## config.mk

```make
export PLATFORM = asap7
export DESIGN_NAME = univ_shift_reg_n
export DESIGN_NICKNAME = d
export VERILOG_FILES = /design/src/rtl/shift_pkg.sv /design/src/rtl/shift_step.sv /design/src/rtl/univ_shift_reg_n.sv
export SDC_FILE = /design/constraint.sdc
export NUM_CORES = 1
export LEC_CHECK = 0
export BUFFER_PORTS_ARGS = -buffer_cell BUFx2_ASAP7_75t_R
export CORE_ASPECT_RATIO = 0.6
export CORE_UTILIZATION = 55
export CORNER = TC
export CTS_CLUSTER_SIZE = 25
export DETAILED_ROUTE_END_ITERATION = 7
export PLACE_DENSITY = 0.9
export SETUP_SLACK_MARGIN = 30.0
export SYNTH_ARGS = -nofsm -noshare
export SYNTH_HDL_FRONTEND = slang
export SYNTH_SLANG_ARGS = --single-unit
```

## constraint.sdc

```tcl
# times in ps, capacitances in fF
create_clock -name clk -period 365 [get_ports clk]
set_clock_uncertainty 10 [all_clocks]
set_input_delay 36.5 -clock clk [delete_from_list [all_inputs] [get_ports clk]]
set_output_delay 36.5 -clock clk [all_outputs]
set_load 1 [all_outputs]
```

## src/rtl/shift_pkg.sv

```systemverilog
// Shared encodings for the universal shift register: mode codes, FSM states
// and the decode of which modes may run as a counted burst.
package shift_pkg;

  localparam int unsigned MODE_W = 3;

  localparam logic [MODE_W-1:0] MODE_HOLD = 3'b000;
  localparam logic [MODE_W-1:0] MODE_LOAD = 3'b001;
  localparam logic [MODE_W-1:0] MODE_SHL  = 3'b010;
  localparam logic [MODE_W-1:0] MODE_SHR  = 3'b011;
  localparam logic [MODE_W-1:0] MODE_SAR  = 3'b100;
  localparam logic [MODE_W-1:0] MODE_ROL  = 3'b101;
  localparam logic [MODE_W-1:0] MODE_ROR  = 3'b110;

  typedef enum logic [1:0] {
    ST_IDLE  = 2'd0,
    ST_SHIFT = 2'd1,
    ST_DONE  = 2'd2
  } state_t;

  // Only true shift/rotate modes can be repeated as a burst.
  function automatic logic is_burst_mode(input logic [MODE_W-1:0] m);
    return (m >= MODE_SHL) && (m <= MODE_ROR);
  endfunction

endpackage

```

## src/rtl/shift_step.sv

```systemverilog
// One-step shift/rotate datapath; hold, load and reserved codes pass q through
// (load is muxed in by the parent, which owns d).
module shift_step
  import shift_pkg::*;
#(
  parameter int unsigned N = 8
) (
  input  logic [N-1:0]      i_q,
  input  logic [MODE_W-1:0] i_mode,
  input  logic              i_sil,
  input  logic              i_sir,
  output logic [N-1:0]      o_q_c
);

  always_comb begin
    o_q_c = i_q;
    case (i_mode)
      MODE_SHL: o_q_c = {i_q[N-2:0], i_sil};
      MODE_SHR: o_q_c = {i_sir, i_q[N-1:1]};
      MODE_SAR: o_q_c = {i_q[N-1], i_q[N-1:1]};
      MODE_ROL: o_q_c = {i_q[N-2:0], i_q[N-1]};
      MODE_ROR: o_q_c = {i_q[0], i_q[N-1:1]};
      default:  o_q_c = i_q;
    endcase
  end

endmodule

```

## src/rtl/univ_shift_reg_n.sv

```systemverilog
// N-bit universal shift register with single-step operation and a counted
// burst mode (IDLE -> SHIFT -> DONE) signalled through busy/done.
module univ_shift_reg_n
  import shift_pkg::*;
#(
  parameter  int unsigned N  = 8,
  localparam int unsigned CW = $clog2(N + 1)
) (
  input  logic              clk,
  input  logic              rst,
  input  logic              en,
  input  logic [MODE_W-1:0] mode,
  input  logic [N-1:0]      d,
  input  logic              SIL,
  input  logic              SIR,
  input  logic              start,
  input  logic [CW-1:0]     cnt,
  output logic              busy,
  output logic              done,
  output logic              SOL,
  output logic              SOR,
  output logic [N-1:0]      q
);

  state_t            r_state;
  state_t            w_state_nxt;
  logic [N-1:0]      r_q;
  logic [N-1:0]      w_q_nxt;
  logic [CW-1:0]     r_cnt;
  logic [CW-1:0]     w_cnt_nxt;
  logic [MODE_W-1:0] r_mode;
  logic [MODE_W-1:0] w_mode_nxt;
  logic [MODE_W-1:0] w_step_mode;
  logic [N-1:0]      w_step_q;

  // During a burst the latched mode drives the datapath; live mode otherwise.
  assign w_step_mode = (r_state == ST_SHIFT) ? r_mode : mode;

  shift_step #(.N(N)) u_step (
    .i_q    (r_q),
    .i_mode (w_step_mode),
    .i_sil  (SIL),
    .i_sir  (SIR),
    .o_q_c  (w_step_q)
  );

  always_ff @(posedge clk or posedge rst) begin
    if (rst) begin
      r_state <= ST_IDLE;
      r_q     <= '0;
      r_cnt   <= '0;
      r_mode  <= MODE_HOLD;
    end else begin
      r_state <= w_state_nxt;
      r_q     <= w_q_nxt;
      r_cnt   <= w_cnt_nxt;
      r_mode  <= w_mode_nxt;
    end
  end

  always_comb begin
    w_state_nxt = r_state;
    w_q_nxt     = r_q;
    w_cnt_nxt   = r_cnt;
    w_mode_nxt  = r_mode;
    case (r_state)
      ST_IDLE: begin
        if (en) begin
          if (start && is_burst_mode(mode)) begin
            w_mode_nxt  = mode;
            w_cnt_nxt   = cnt;
            w_state_nxt = (cnt == '0) ? ST_DONE : ST_SHIFT;
          end else if (mode == MODE_LOAD) begin
            w_q_nxt = d;
          end else begin
            w_q_nxt = w_step_q;
          end
        end
      end
      ST_SHIFT: begin
        if (en) begin
          w_q_nxt   = w_step_q;
          w_cnt_nxt = r_cnt - CW'(1);
          if (r_cnt == CW'(1)) begin
            w_state_nxt = ST_DONE;
          end
        end
      end
      ST_DONE: w_state_nxt = ST_IDLE;
      default: w_state_nxt = ST_IDLE;
    endcase
  end

  assign busy = (r_state == ST_SHIFT);
  assign done = (r_state == ST_DONE);
  assign q    = r_q;
  assign SOL  = r_q[N-1];
  assign SOR  = r_q[0];

endmodule

```

After elaboration in Yosys (flattened, before gate mapping)
Cells that the tools add are included.
Widths: inputs -> output; s select.
{ "word_totals": {"in_bits": 21, "ram_bits": 0, "wordCells": 47, "memories": 0, "register_bits": 17, "out_inout_bits": 12, "latchBits": 0, "romBits": 0} }
{ "op_classes": {"eq_ne": 14, "n_mul": 0, "shifts": 0, "mux": 17, "n_bitwise": 0, "n_lt_le_gt_ge": 2, "n_addsub": 1, "reduce_logical": 9, "n_div": 0} }
{ "op_table": {"columns": ["operator", "count"], "rows": [
  ["$pmux 8 s5", 1],
  ["$mux 8", 4],
  ["$pmux 8 s2", 1],
  ["$mux 4", 3],
  ["$reduce_and 4->1", 3],
  ["$mux 2", 5],
  ["$eq 3x3->1 const B", 3],
  ["$ne 2x2->1 const B", 4],
  ["$pmux 4 s2", 1],
  ["$eq 3x2->1 const B", 2],
  ["$eq 4x1->1 const B", 1],
  ["$logic_not 4->1", 1],
  ["$pmux 2 s2", 1],
  ["$sub 4x1->4 const B", 1],
  ["$eq 3x1->1 const B", 1],
  ["$ge 3x2->1 const B", 1],
  ["$le 3x3->1 const B", 1],
  ["$mux 3", 1],
  ["$reduce_and 3->1", 1],
  ["$eq 2x1->1 const B", 1],
  ["$eq 2x2->1 const B", 1],
  ["$logic_and 1x1->1", 2],
  ["$logic_not 2->1", 1],
  ["$ne 2x1->1 const B", 1],
  ["$reduce_bool 2->1", 1]
]} }

Depth between registers and ports, before layout
Gate-level depths: netlist of the first run.
{ "depth": {"word_depth": 8, "ltp_mapped": 10, "mapped_depth_nobuf": 7} }

Modules after synthesis
Synthesis of the first run repeated with hierarchy kept, for this count alone.
{ "hier_totals": {"cells_unflattened": 199, "area_unflattened_um2": 25.136} }
{ "by_module_without_submodules": {"columns": ["module", "instances", "area_each_um2", "seq_area_each_um2", "cells_per_inst"], "rows": [
  ["univ_shift_reg_n", 1, 17.831, 6.444, 128],
  ["shift_step", 1, 7.305, 0.000, 71]
]} }

Least setup slack after synthesis of the first run
Ideal clock, no wire load.
{ "synth_timing": {"path_kind": "register to register", "startpoint": "reg r_state[1]", "endpoint": "reg r_q[0], in the netlist q[0]", "t_required_ps": 332.5, "n_path_buf": 2, "t_arrival_ps": 281.5, "period_less_slack_ps": 314.0, "stages_incl_launch_ff": 9, "setup_slack_ps": 51.0, "setup_ps": 22.5, "cell_sequence": "DFFASRHQNx1 -> BUFx3 -> INVx3 -> OR5x1 -> NAND2x1 -> BUFx3 -> NOR3x1 -> AO21x1 -> AOI21x1"} }
{ "synth_between": {"elab_chain_len": 8, "word_cells_on_any_way": 19, "cone_classes": "9 x eq/ne; 7 x mux; 3 x reduce/logical"} }
{ "synth_rtl": {"columns": ["item", "line_no", "text"], "rows": [
  ["start: declaration", "univ_shift_reg_n.sv:25", "state_t r_state;"],
  ["start signal: assignment", "univ_shift_reg_n.sv:54", "r_state <= w_state_nxt;"],
  ["$eq 2x1->1", "univ_shift_reg_n.sv:37, univ_shift_reg_n.sv:66", null],
  ["$mux 3", "univ_shift_reg_n.sv:37", "assign w_step_mode = (r_state == ST_SHIFT) ? r_mode : mode;"],
  ["$eq 3x3->1 / $eq 3x2->1 (equally long branches)", "shift_step.sv:17", "case (i_mode)"],
  ["$pmux 8 s5", "shift_step.sv:17", null],
  ["$mux 8", "univ_shift_reg_n.sv:73", "end else if (mode == MODE_LOAD) begin"],
  ["$mux 8", "univ_shift_reg_n.sv:69", "if (start && is_burst_mode(mode)) begin"],
  ["$mux 8", "univ_shift_reg_n.sv:68", "if (en) begin"],
  ["$pmux 8 s2", "univ_shift_reg_n.sv:66", "case (r_state)"],
  ["end signal: assignment", "univ_shift_reg_n.sv:55", "r_q <= w_q_nxt;"],
  ["end: declaration", "univ_shift_reg_n.sv:27", "logic [N-1:0] r_q;"]
]} }
Parallel ways exist; a longest one is shown, timed or not. The select of a mux whose other input is x is not followed.
A chain may end at the register's enable or synchronous reset.

Worst setup path in the final report of the first run
{ "layout_timing": {"startpoint": "reg r_state[1]", "endpoint": "reg r_q[7], in the netlist q[7]"} }
Same word-level chain as after synthesis.

==> metrics, run 1 <==
status completed; Register-to-Register Setup Slack between 40 and 50 ps; Wirelength per Cell between 1.5 and 2 um; Min Hold Slack ~4.2 ps; DRC Markers 0; CTS tree built; Post-Syn Area per Cell ~0.13 sq um; FF-to-FF End q[7]$_DFFE_PP0P_; final net count between 200 and 250; Final min period approximately 320 ps; PwrDens ~20000 mW/mm^2; Seq cells post-synth 17; Slew Limit Headroom between 50% and 60%; Vias ~1700; Worst VDD drop between 4000 and 5000 uV; CP arrival around 340 ps; CP startpoint r_state[1]$_DFFE_PP0P_; total grt overflow 0; Hold WC Path Type input port to register; Mapped Area 20.3 sq um; Clock Path Buffers 2; Synth top area share a little under a third; Rows 17; commonest non-fill, non-tap cell in the layout BUFx2; # IOs 33; die width around 9.8 um; # setup viols final 0; GPL Wtd Cong around 0.55; H-tree depth 1; # diodes 0; sequential-to-total area share from yosys stat a little under a third; Crit Path Class register to register; crit-path cells NAND2x2 -> INVx4 -> OR4x1 -> AND3x2 -> OA211x2 -> AOI221x1; R2R cell count 6; hold path start mode[0]; synth top area cells DFFASRHQNx1 (32%), AOI221x1 (7.1%), OA222x2 (6.0%); Leak 15.9 nW; Crit path largest cell delay 90 ps; CTS Buf Count 3; Netlist cell types 33; initial core utilization between 50 and 60%; highest clock rate approximately 3.1 GHz; worst skew pair latency 47 ps; CTS sink cnt 17; Critical Path RT ~380 ps; post-route ant nets 0; Worst Setup EP q[7]$_DFFE_PP0P_; post-synthesis instance total 153; first-pass GRT wire length 713 um; routed wire length between 400 and 500 um; die height 6.70 um; MaxCap Viol Count 0; drt pass-1 iters 4; Worst Setup End Kind register; Reg-to-Reg Start r_state[1]$_DFFE_PP0P_; DR iter-0 viols 74; final period utilization around nine tenths; CP max-delay cell DFFASRHQNx1; post-synth top area cell DFFASRHQNx1; CP Max Fanout 12; setup TNS 0 ps; Hold Fails Final Rpt 0; Total GRT Usage under 10%; largest net degree at the start of global routing 18; P&R area growth vs syn 19.4%; RSZ-0062 raised after global routing false; vias in the first global route about 1600; die area ~66 sq um; share of post-route cells with drive strength above 1 between 30% and 40%; fin. max-slew vios 0; Clock Root Buffer BUFx2; PortBufs 32; Reg clk slew, reported paths roughly 33 ps; Slew @ Worst Pin ~150 ps; routed vias/inst around 7.3; synth warn 1; Core Region ~36 sq um; hpwl dp 359 um; commonest cells after routing, fill and taps aside BUFx2 (37), INVx1 (24), DFFASRHQNx1 (17), TIEHIx1 (17), OR3x1 (10); CP Launch Type register
how the worst min path moves through the flow:
stage,endpoint,cells past startpoint
after global routing,r_mode[0]$_DFFE_PP0P_,2
final,r_mode[0]$_DFFE_PP0P_,2
after CTS,r_mode[0]$_DFFE_PP0P_,2
after global placement,r_cnt[3]$_DFFE_PP0P_,3
after detailed placement,r_cnt[1]$_DFFE_PP0P_,3
after floorplan,r_cnt[3]$_DFFE_PP0P_,2
worst max-delay path: cells and delay by family, from the launching register on:
family | cells | cell delay, ps
compound gates | 2 | 59
simple gates | 3 | 125
flops | 1 | 90
buf+inv | 1 | 18
kinds of logic after synthesis:
family	after synthesis	share of synthesized area [%]
buffers and inverters	36	11.7
AOI/OAI and AO/OA	50	32.9
DFF	17	31.8
and+or+nand+nor	49	23.4
other	1	0.216
cell type report:
cell class / instances / area (sq um)
clock buffer: 4 / 0.423
fill: 180 / 11.5
inverter: 27 / 1.36
multi-input combinational: 99 / 11.4
sequential: 17 / 6.44
tap: 34 / 0.991
tie: 17 / 0.744
timing repair buffer: 38 / 2.83
sequential cells by signal, summed over array words and instances, names as in the netlist:
register	count
q	8
r_mode	3
r_cnt	4
r_state	2
routing by layer:
| layer | routed length (um) | global-route usage [%] | up-vias |
|---|---|---|---|
| M7 | 0 | 0 | - |
| M6 | 0 | 0 | 0 |
| M5 | 17 | 2.08 | 0 |
| M4 | 57 | 3.24 | 28 |
| M3 | 203 | 17.0 | 156 |
| M2 | 166 | 19.2 | 903 |
| M1 | - | - | 639 |
cell usage after synthesis, drive strengths merged:
master	count
AND2	3
AND3	9
AND4	3
AO21	8
AOI21	7
AOI22	2
AOI221	7
BUF	9
DFFASRHQN	17
INV	27
NAND2	9
NAND3	1
NOR2	2
NOR3	2
OA21	9
OA211	3
OA22	2
OA222	7
OAI21	3
OAI22	2
OR2	3
OR3	10
OR4	6
OR5	1
TIEHI	1
metrics by stage:
| stage | cell area, sq um | instances | total power, mW | setup WS [ps] | util (%) |
|---|---|---|---|---|---|
| after floorplan | 21.0 | 169 | 0.403 | 51.0 | - |
| after global placement | 23.6 | 230 | 0.435 | 51.2 | 66.2 |
| after detailed placement | 23.6 | 230 | 0.443 | 45.8 | 66.2 |
| after CTS | 24.2 | 236 | 0.481 | 41.9 | 67.8 |
| after global routing | 24.2 | 236 | 0.500 | 31.2 | 67.8 |
| final | 24.2 | 236 | 0.484 | 40.3 | 67.8 |
where the power goes:
group / internal [mW] / total (mW) / switching, mW / leakage [nW]
registers: 0.0975 / 0.136 / 0.0383 / 3.11
clock network: 0.0199 / 0.0384 / 0.0185 / 0.512
logic: 0.148 / 0.309 / 0.161 / 12.3
timing repair:
| item | in CTS | in global routing |
|---|---|---|
| setup buffers | 0 | 0 |
| resized for setup | 0 | 0 |
| hold buffers | 2 | 0 |
| hold endpoints to repair | 2 | 0 |
Power figures use the tool's default switching activity.
==> run 2: changes to the inputs <==
--- a/config.mk
+++ b/config.mk
@@ -11,7 +11,7 @@
 export CORNER = TC
 export CTS_CLUSTER_SIZE = 25
 export DETAILED_ROUTE_END_ITERATION = 7
-export PLACE_DENSITY = 0.9
+export PLACE_DENSITY = 0.79
 export SETUP_SLACK_MARGIN = 30.0
 export SYNTH_ARGS = -nofsm -noshare
 export SYNTH_HDL_FRONTEND = slang
==> run 2 against run 1 <==
Net effect:
- register-to-register slack improved by 12 ps
- die area unchanged
- clock power decreased by 1%
- global-route usage fell by 0.29 points
- sequential share of layout area shrank 0.18 points
- setup slack better by 12 ps
- routed wire length is 0.45% lower
- critical path depth unchanged
- sequential power is essentially flat
- fmax grew 3.9%
==> metrics, run 2 (synthesis gave the netlist of run 1 again) <==
status completed; Min Hold Slack around 6.5 ps; Reg-to-Reg Start r_state[1]$_DFFE_PP0P_; drt pass-1 iters 3; Hold WC Path Type input port to register; postcts setup bufs 0; power consumption about 0.49 mW; Worst Setup End Kind register; PwrDens 20000 mW/mm^2; MaxCap Viol Count 0; share of post-route cells with drive strength above 1 between 30% and 40%; DR iter-0 viols between 40 and 50; setup TNS 0 ps; hold path start mode[2]; Non-Filler Instances roughly 240; P&R area growth vs syn 20.1%; PortBufs 32; final period utilization between 80% and 90%; commonest cells after routing, fill and taps aside BUFx2 (38), INVx1 (24), DFFASRHQNx1 (17), TIEHIx1 (17), OR3x1 (10); commonest non-fill, non-tap cell in the layout BUFx2; CP Launch Type register; die width between 9 and 10 um; Hold Fails Final Rpt 0; Slew @ Worst Pin roughly 150 ps; fin. max-slew vios 0; Rows 17; CTS sink cnt 17; CP arrival around 330 ps; Slew Limit Headroom about 53%; DRC Markers 0; routed wire length 442 um; Hold Path Sink r_mode[2]$_DFFE_PP0P_; Crit Path Class register to register; CP Max Fanout 9; vias in the first global route between 1500 and 2000; Vias ~1700; Layout fillers about 190; first-pass GRT wire length between 600 and 700 um; # diodes 0; CTS Buf Count 3; Clock Root Buffer BUFx2; GPL Wtd Cong 0.614; RSZ-0062 raised after global routing false; Clock Path Buffers 2; Core Region ~36 sq um; die height between 6 and 7 um; R2R cell count 6; routed vias/inst roughly 7.3; max reg flops 8; post-route ant nets 0; FF-to-FF End q[7]$_DFFE_PP0P_; largest net degree at the start of global routing 18; final core occ 68.2%; # IOs 33; total grt overflow 0; final net count 226; Worst VDD drop roughly 4700 uV; CTS tree built; Total GRT Usage ~8%; dpl cells around 230; worst skew pair latency 46 ps; Worst Hold Depth 2; Critical Path RT between 300 and 400 ps; post-route design area 24.3 sq um; Final WS setup roughly 53 ps; Reg clk slew, reported paths ~33 ps; initial core utilization 56.8%; highest clock rate 3.20 GHz; Register-to-Register Setup Slack around 53 ps; die area approximately 66 sq um; Final min period 312 ps; hpwl dp 354 um; Leak ~16 nW; # setup viols final 0; placed cell area around 24 sq um; pre-CTS setup slack just under 60 ps; Wirelength per Cell 1.86 um; H-tree depth 1
run 2: timing repair:
item,4_1_cts,5_1_grt
hold buffers,2,1
resized for setup,0,0
endpoints found under the setup margin,0,0
hold endpoints to repair,2,1
run 2: cell type report:
class / count / area [sq um] / share of cell area (%)
Timing Repair Buffer: 40 / 2.99 / 12.3
Clock buffer: 4 / 0.423 / 1.74
Sequential cell: 17 / 6.44 / 26.5
Multi-Input combinational cell: 99 / 11.4 / 46.8
Tap cell: 34 / 0.991 / 4.07
Tie cell: 17 / 0.744 / 3.05
Inverter: 27 / 1.36 / 5.57
run 2: how the worst max path moves through the flow:
| stage | from | to | slack [ps] | cells after the start |
|---|---|---|---|---|
| floorplan | r_state[1]$_DFFE_PP0P_ | q[0]$_DFFE_PP0P_ | 51 | 8 |
| global placement | r_state[0]$_DFFE_PP0P_ | q[0]$_DFFE_PP0P_ | 63 | 6 |
| detailed placement | r_state[1]$_DFFE_PP0P_ | q[7]$_DFFE_PP0P_ | 58 | 6 |
| CTS | r_state[1]$_DFFE_PP0P_ | q[7]$_DFFE_PP0P_ | 55 | 6 |
| global route | r_state[1]$_DFFE_PP0P_ | q[0]$_DFFE_PP0P_ | 44 | 6 |
| finish | r_state[1]$_DFFE_PP0P_ | q[7]$_DFFE_PP0P_ | 53 | 6 |
run 2: routing by layer:
layer | up-vias | track usage, % | wire [um]
M1 | 643 | - | -
M7 | - | 0 | 0
M5 | 0 | 2.01 | 16
M2 | 948 | 20.4 | 177
M4 | 25 | 3.42 | 52
M6 | 0 | 0 | 0
M3 | 132 | 14.4 | 196
run 2: report_power, final:
group	total [mW]	switching, mW	internal [mW]	leakage, nW
Combinational	0.314	0.163	0.151	12.5
Sequential	0.137	0.0389	0.0975	3.11
Clock	0.0380	0.0181	0.0199	0.512
Total	0.488	0.220	0.268	16.1
run 2: critical path: stages (launching register included):
cell and delay, ps:
DFFASRHQNx1 82, BUFx3 37, AND3x1 44, NOR3x1 24, OR4x1 39, OA211x2 38
AOI221x1 16
==> run 3: changes to the inputs <==
--- a/config.mk
+++ b/config.mk
@@ -7,10 +7,13 @@
 export LEC_CHECK = 0
 export BUFFER_PORTS_ARGS = -buffer_cell BUFx2_ASAP7_75t_R
 export CORE_ASPECT_RATIO = 0.6
+export CORE_MARGIN = 1
 export CORE_UTILIZATION = 55
 export CORNER = TC
 export CTS_CLUSTER_SIZE = 25
 export DETAILED_ROUTE_END_ITERATION = 7
+export GPL_ROUTABILITY_DRIVEN = 0
+export MAX_ROUTING_LAYER = M5
 export PLACE_DENSITY = 0.79
 export SETUP_SLACK_MARGIN = 30.0
 export SYNTH_ARGS = -nofsm -noshare
==> run 3 against run 2 <==
Net effect:
- global-route usage is 3.0 points higher
- worst hold slack hardly changed
- sequential power is essentially flat
- sequential share of layout area grew 0.22 points
- flip-flop and latch count did not move
- cell count is 0.42% lower
- final area fell by 0.84%
- critical path depth did not move
==> metrics, run 3 (synthesis gave the netlist of run 1 again) <==
hold-fix buffers at CTS 2; Rows 17; Worst Setup End Kind register; Crit path largest cell delay about 82 ps; # IOs 33; Slew @ Worst Pin 145 ps; die height 6.70 um; P&R area growth vs syn 19.1%; # setup viols final 0; hpwl dp 359 um; max reg flops 8; die width between 9 and 10 um; drt pass-1 iters 2; Hold Fails Final Rpt 0; Total GRT Usage roughly 11%; Clock Path Buffers 2; hold path start mode[0]; Hold Path Sink r_mode[0]$_DFFE_PP0P_; post-CTS sizing 0; highest clock rate 3.22 GHz; die area between 60 and 70 sq um; initial core utilization between 50% and 60%; Core Region around 36 sq um; R2R cell count 6; routed wire length between 400 and 500 um; Top Family by Delay on Critical Path simple AND/OR/NAND/NOR gates; final net count 225; Worst Path Buf+Inv 1; Register Area between 6 and 7 sq um; Reg clk slew, reported paths approximately 30 ps; power consumption around 0.48 mW; DR iter-0 viols 69; RSZ-0062 raised after global routing false; CTS sink cnt 17; Register-to-Register Setup Slack about 54 ps; largest net degree at the start of global routing 18; post-route ant nets 0; first-pass GRT wire length just over 700 um; PortBufs 32; Multi-input gate area 11.4 sq um; Worst VDD drop roughly 4600 uV; vias in the first global route approximately 1600; dpl cells 231; DRC Markers 0; H-tree depth 1; routed vias/inst roughly 7.3; CTS Buf Count 3; Leak 15.8 nW; PwrDens 19900 mW/mm^2; Wirelength per Cell roughly 1.9 um; status completed; Critical Path RT between 300 and 400 ps; Vias roughly 1700; share of post-route cells with drive strength above 1 36.9%; CP Launch Type register; postcts setup bufs 0; Hold WC Path Type input port to register; WL M2 between 150 and 200 um; Final min period slightly above 300 ps; Clock Root Buffer BUFx2; total grt overflow 0; CP Max Fanout 11; Worst Hold Depth 2; crit-path cells INVx3 -> OR5x1 -> NAND2x1 -> NOR3x1 -> AO21x1 -> AOI21x1; CP max-delay cell DFFASRHQNx1; commonest non-fill, non-tap cell in the layout BUFx2; M4 Wirelength roughly 51 um; FF-to-FF End q[0]$_DFFE_PP0P_; MaxCap Viol Count 0; Non-Filler Instances around 240; # diodes 0; Layout fillers approximately 190; setup TNS 0 ps; CP arrival ~330 ps; Slew Limit Headroom between 50% and 60%; Crit Path Class register to register; CTS tree built; worst skew pair latency 45 ps; final period utilization ~85%; fin. max-slew vios 0; commonest cells after routing, fill and taps aside BUFx2 (38), INVx1 (24), DFFASRHQNx1 (17), TIEHIx1 (17), OR3x1 (10); Reg-to-Reg Start r_state[1]$_DFFE_PP0P_; M3 wire length 203 um
[run 3: cell count changes in the layout (fill, tap and decap cells not counted)]
cell,previous run,this run
BUFx10,1,0
[run 3: per-stage QoR]
step                      cell area [sq um]  util (%)  worst slack [ps]  hold WS [ps]
after floorplan                        21.0         -              51.0          31.7
after global placement                 23.7      66.4              62.5          53.4
after detailed placement               23.7      66.4              56.7          53.7
after CTS                              24.1      67.6              55.9          5.24
after global routing                   24.1      67.6              43.9          4.66
final                                  24.1      67.6              54.3          6.49
[run 3: worst max-delay path by stage]
stage | end | cells after the start | slack, ps | start
CTS | q[0]$_DFFE_PP0P_ | 6 | 56 | r_state[1]$_DFFE_PP0P_
finish | q[0]$_DFFE_PP0P_ | 6 | 54 | r_state[1]$_DFFE_PP0P_
global route | q[0]$_DFFE_PP0P_ | 6 | 44 | r_state[1]$_DFFE_PP0P_
detailed placement | q[7]$_DFFE_PP0P_ | 6 | 57 | r_state[1]$_DFFE_PP0P_
global placement | q[0]$_DFFE_PP0P_ | 6 | 62 | r_state[0]$_DFFE_PP0P_
floorplan | q[0]$_DFFE_PP0P_ | 8 | 51 | r_state[1]$_DFFE_PP0P_
[run 3: worst register-to-register path: cells and delay by family, from the launching register on]
family	cells	stage delay (ps)
buffers and inverters	1	22
AOI/OAI and AO/OA	2	42
and+or+nand+nor	3	138
DFF	1	82
[run 3: per-layer routing]
metal | up-vias | GRT usage, % | part of all wire, %
M2 | 938 | 21.5 | 40
M5 | 0 | 1.73 | 3.1
M7 | - | - | 0
M3 | 134 | 15.5 | 45
M1 | 641 | - | -
M6 | 0 | - | 0
M4 | 25 | 3.06 | 11
[run 3: final cells by class]
cell class | count | share of cell area, %
tie cells | 17 | 3.08
repair buffers | 39 | 12.1
well taps | 34 | 4.11
clock buffers | 4 | 1.21
inverters | 27 | 5.62
flip-flops and latches | 17 | 26.7
multi-input cells | 99 | 47.2
[run 3: report_power, final]
group          internal, mW  switching (mW)  total, mW  leakage (nW)
combinational         0.151           0.163      0.314          12.4
sequential           0.0976          0.0395      0.137          3.11
clock                0.0112          0.0170     0.0282         0.273
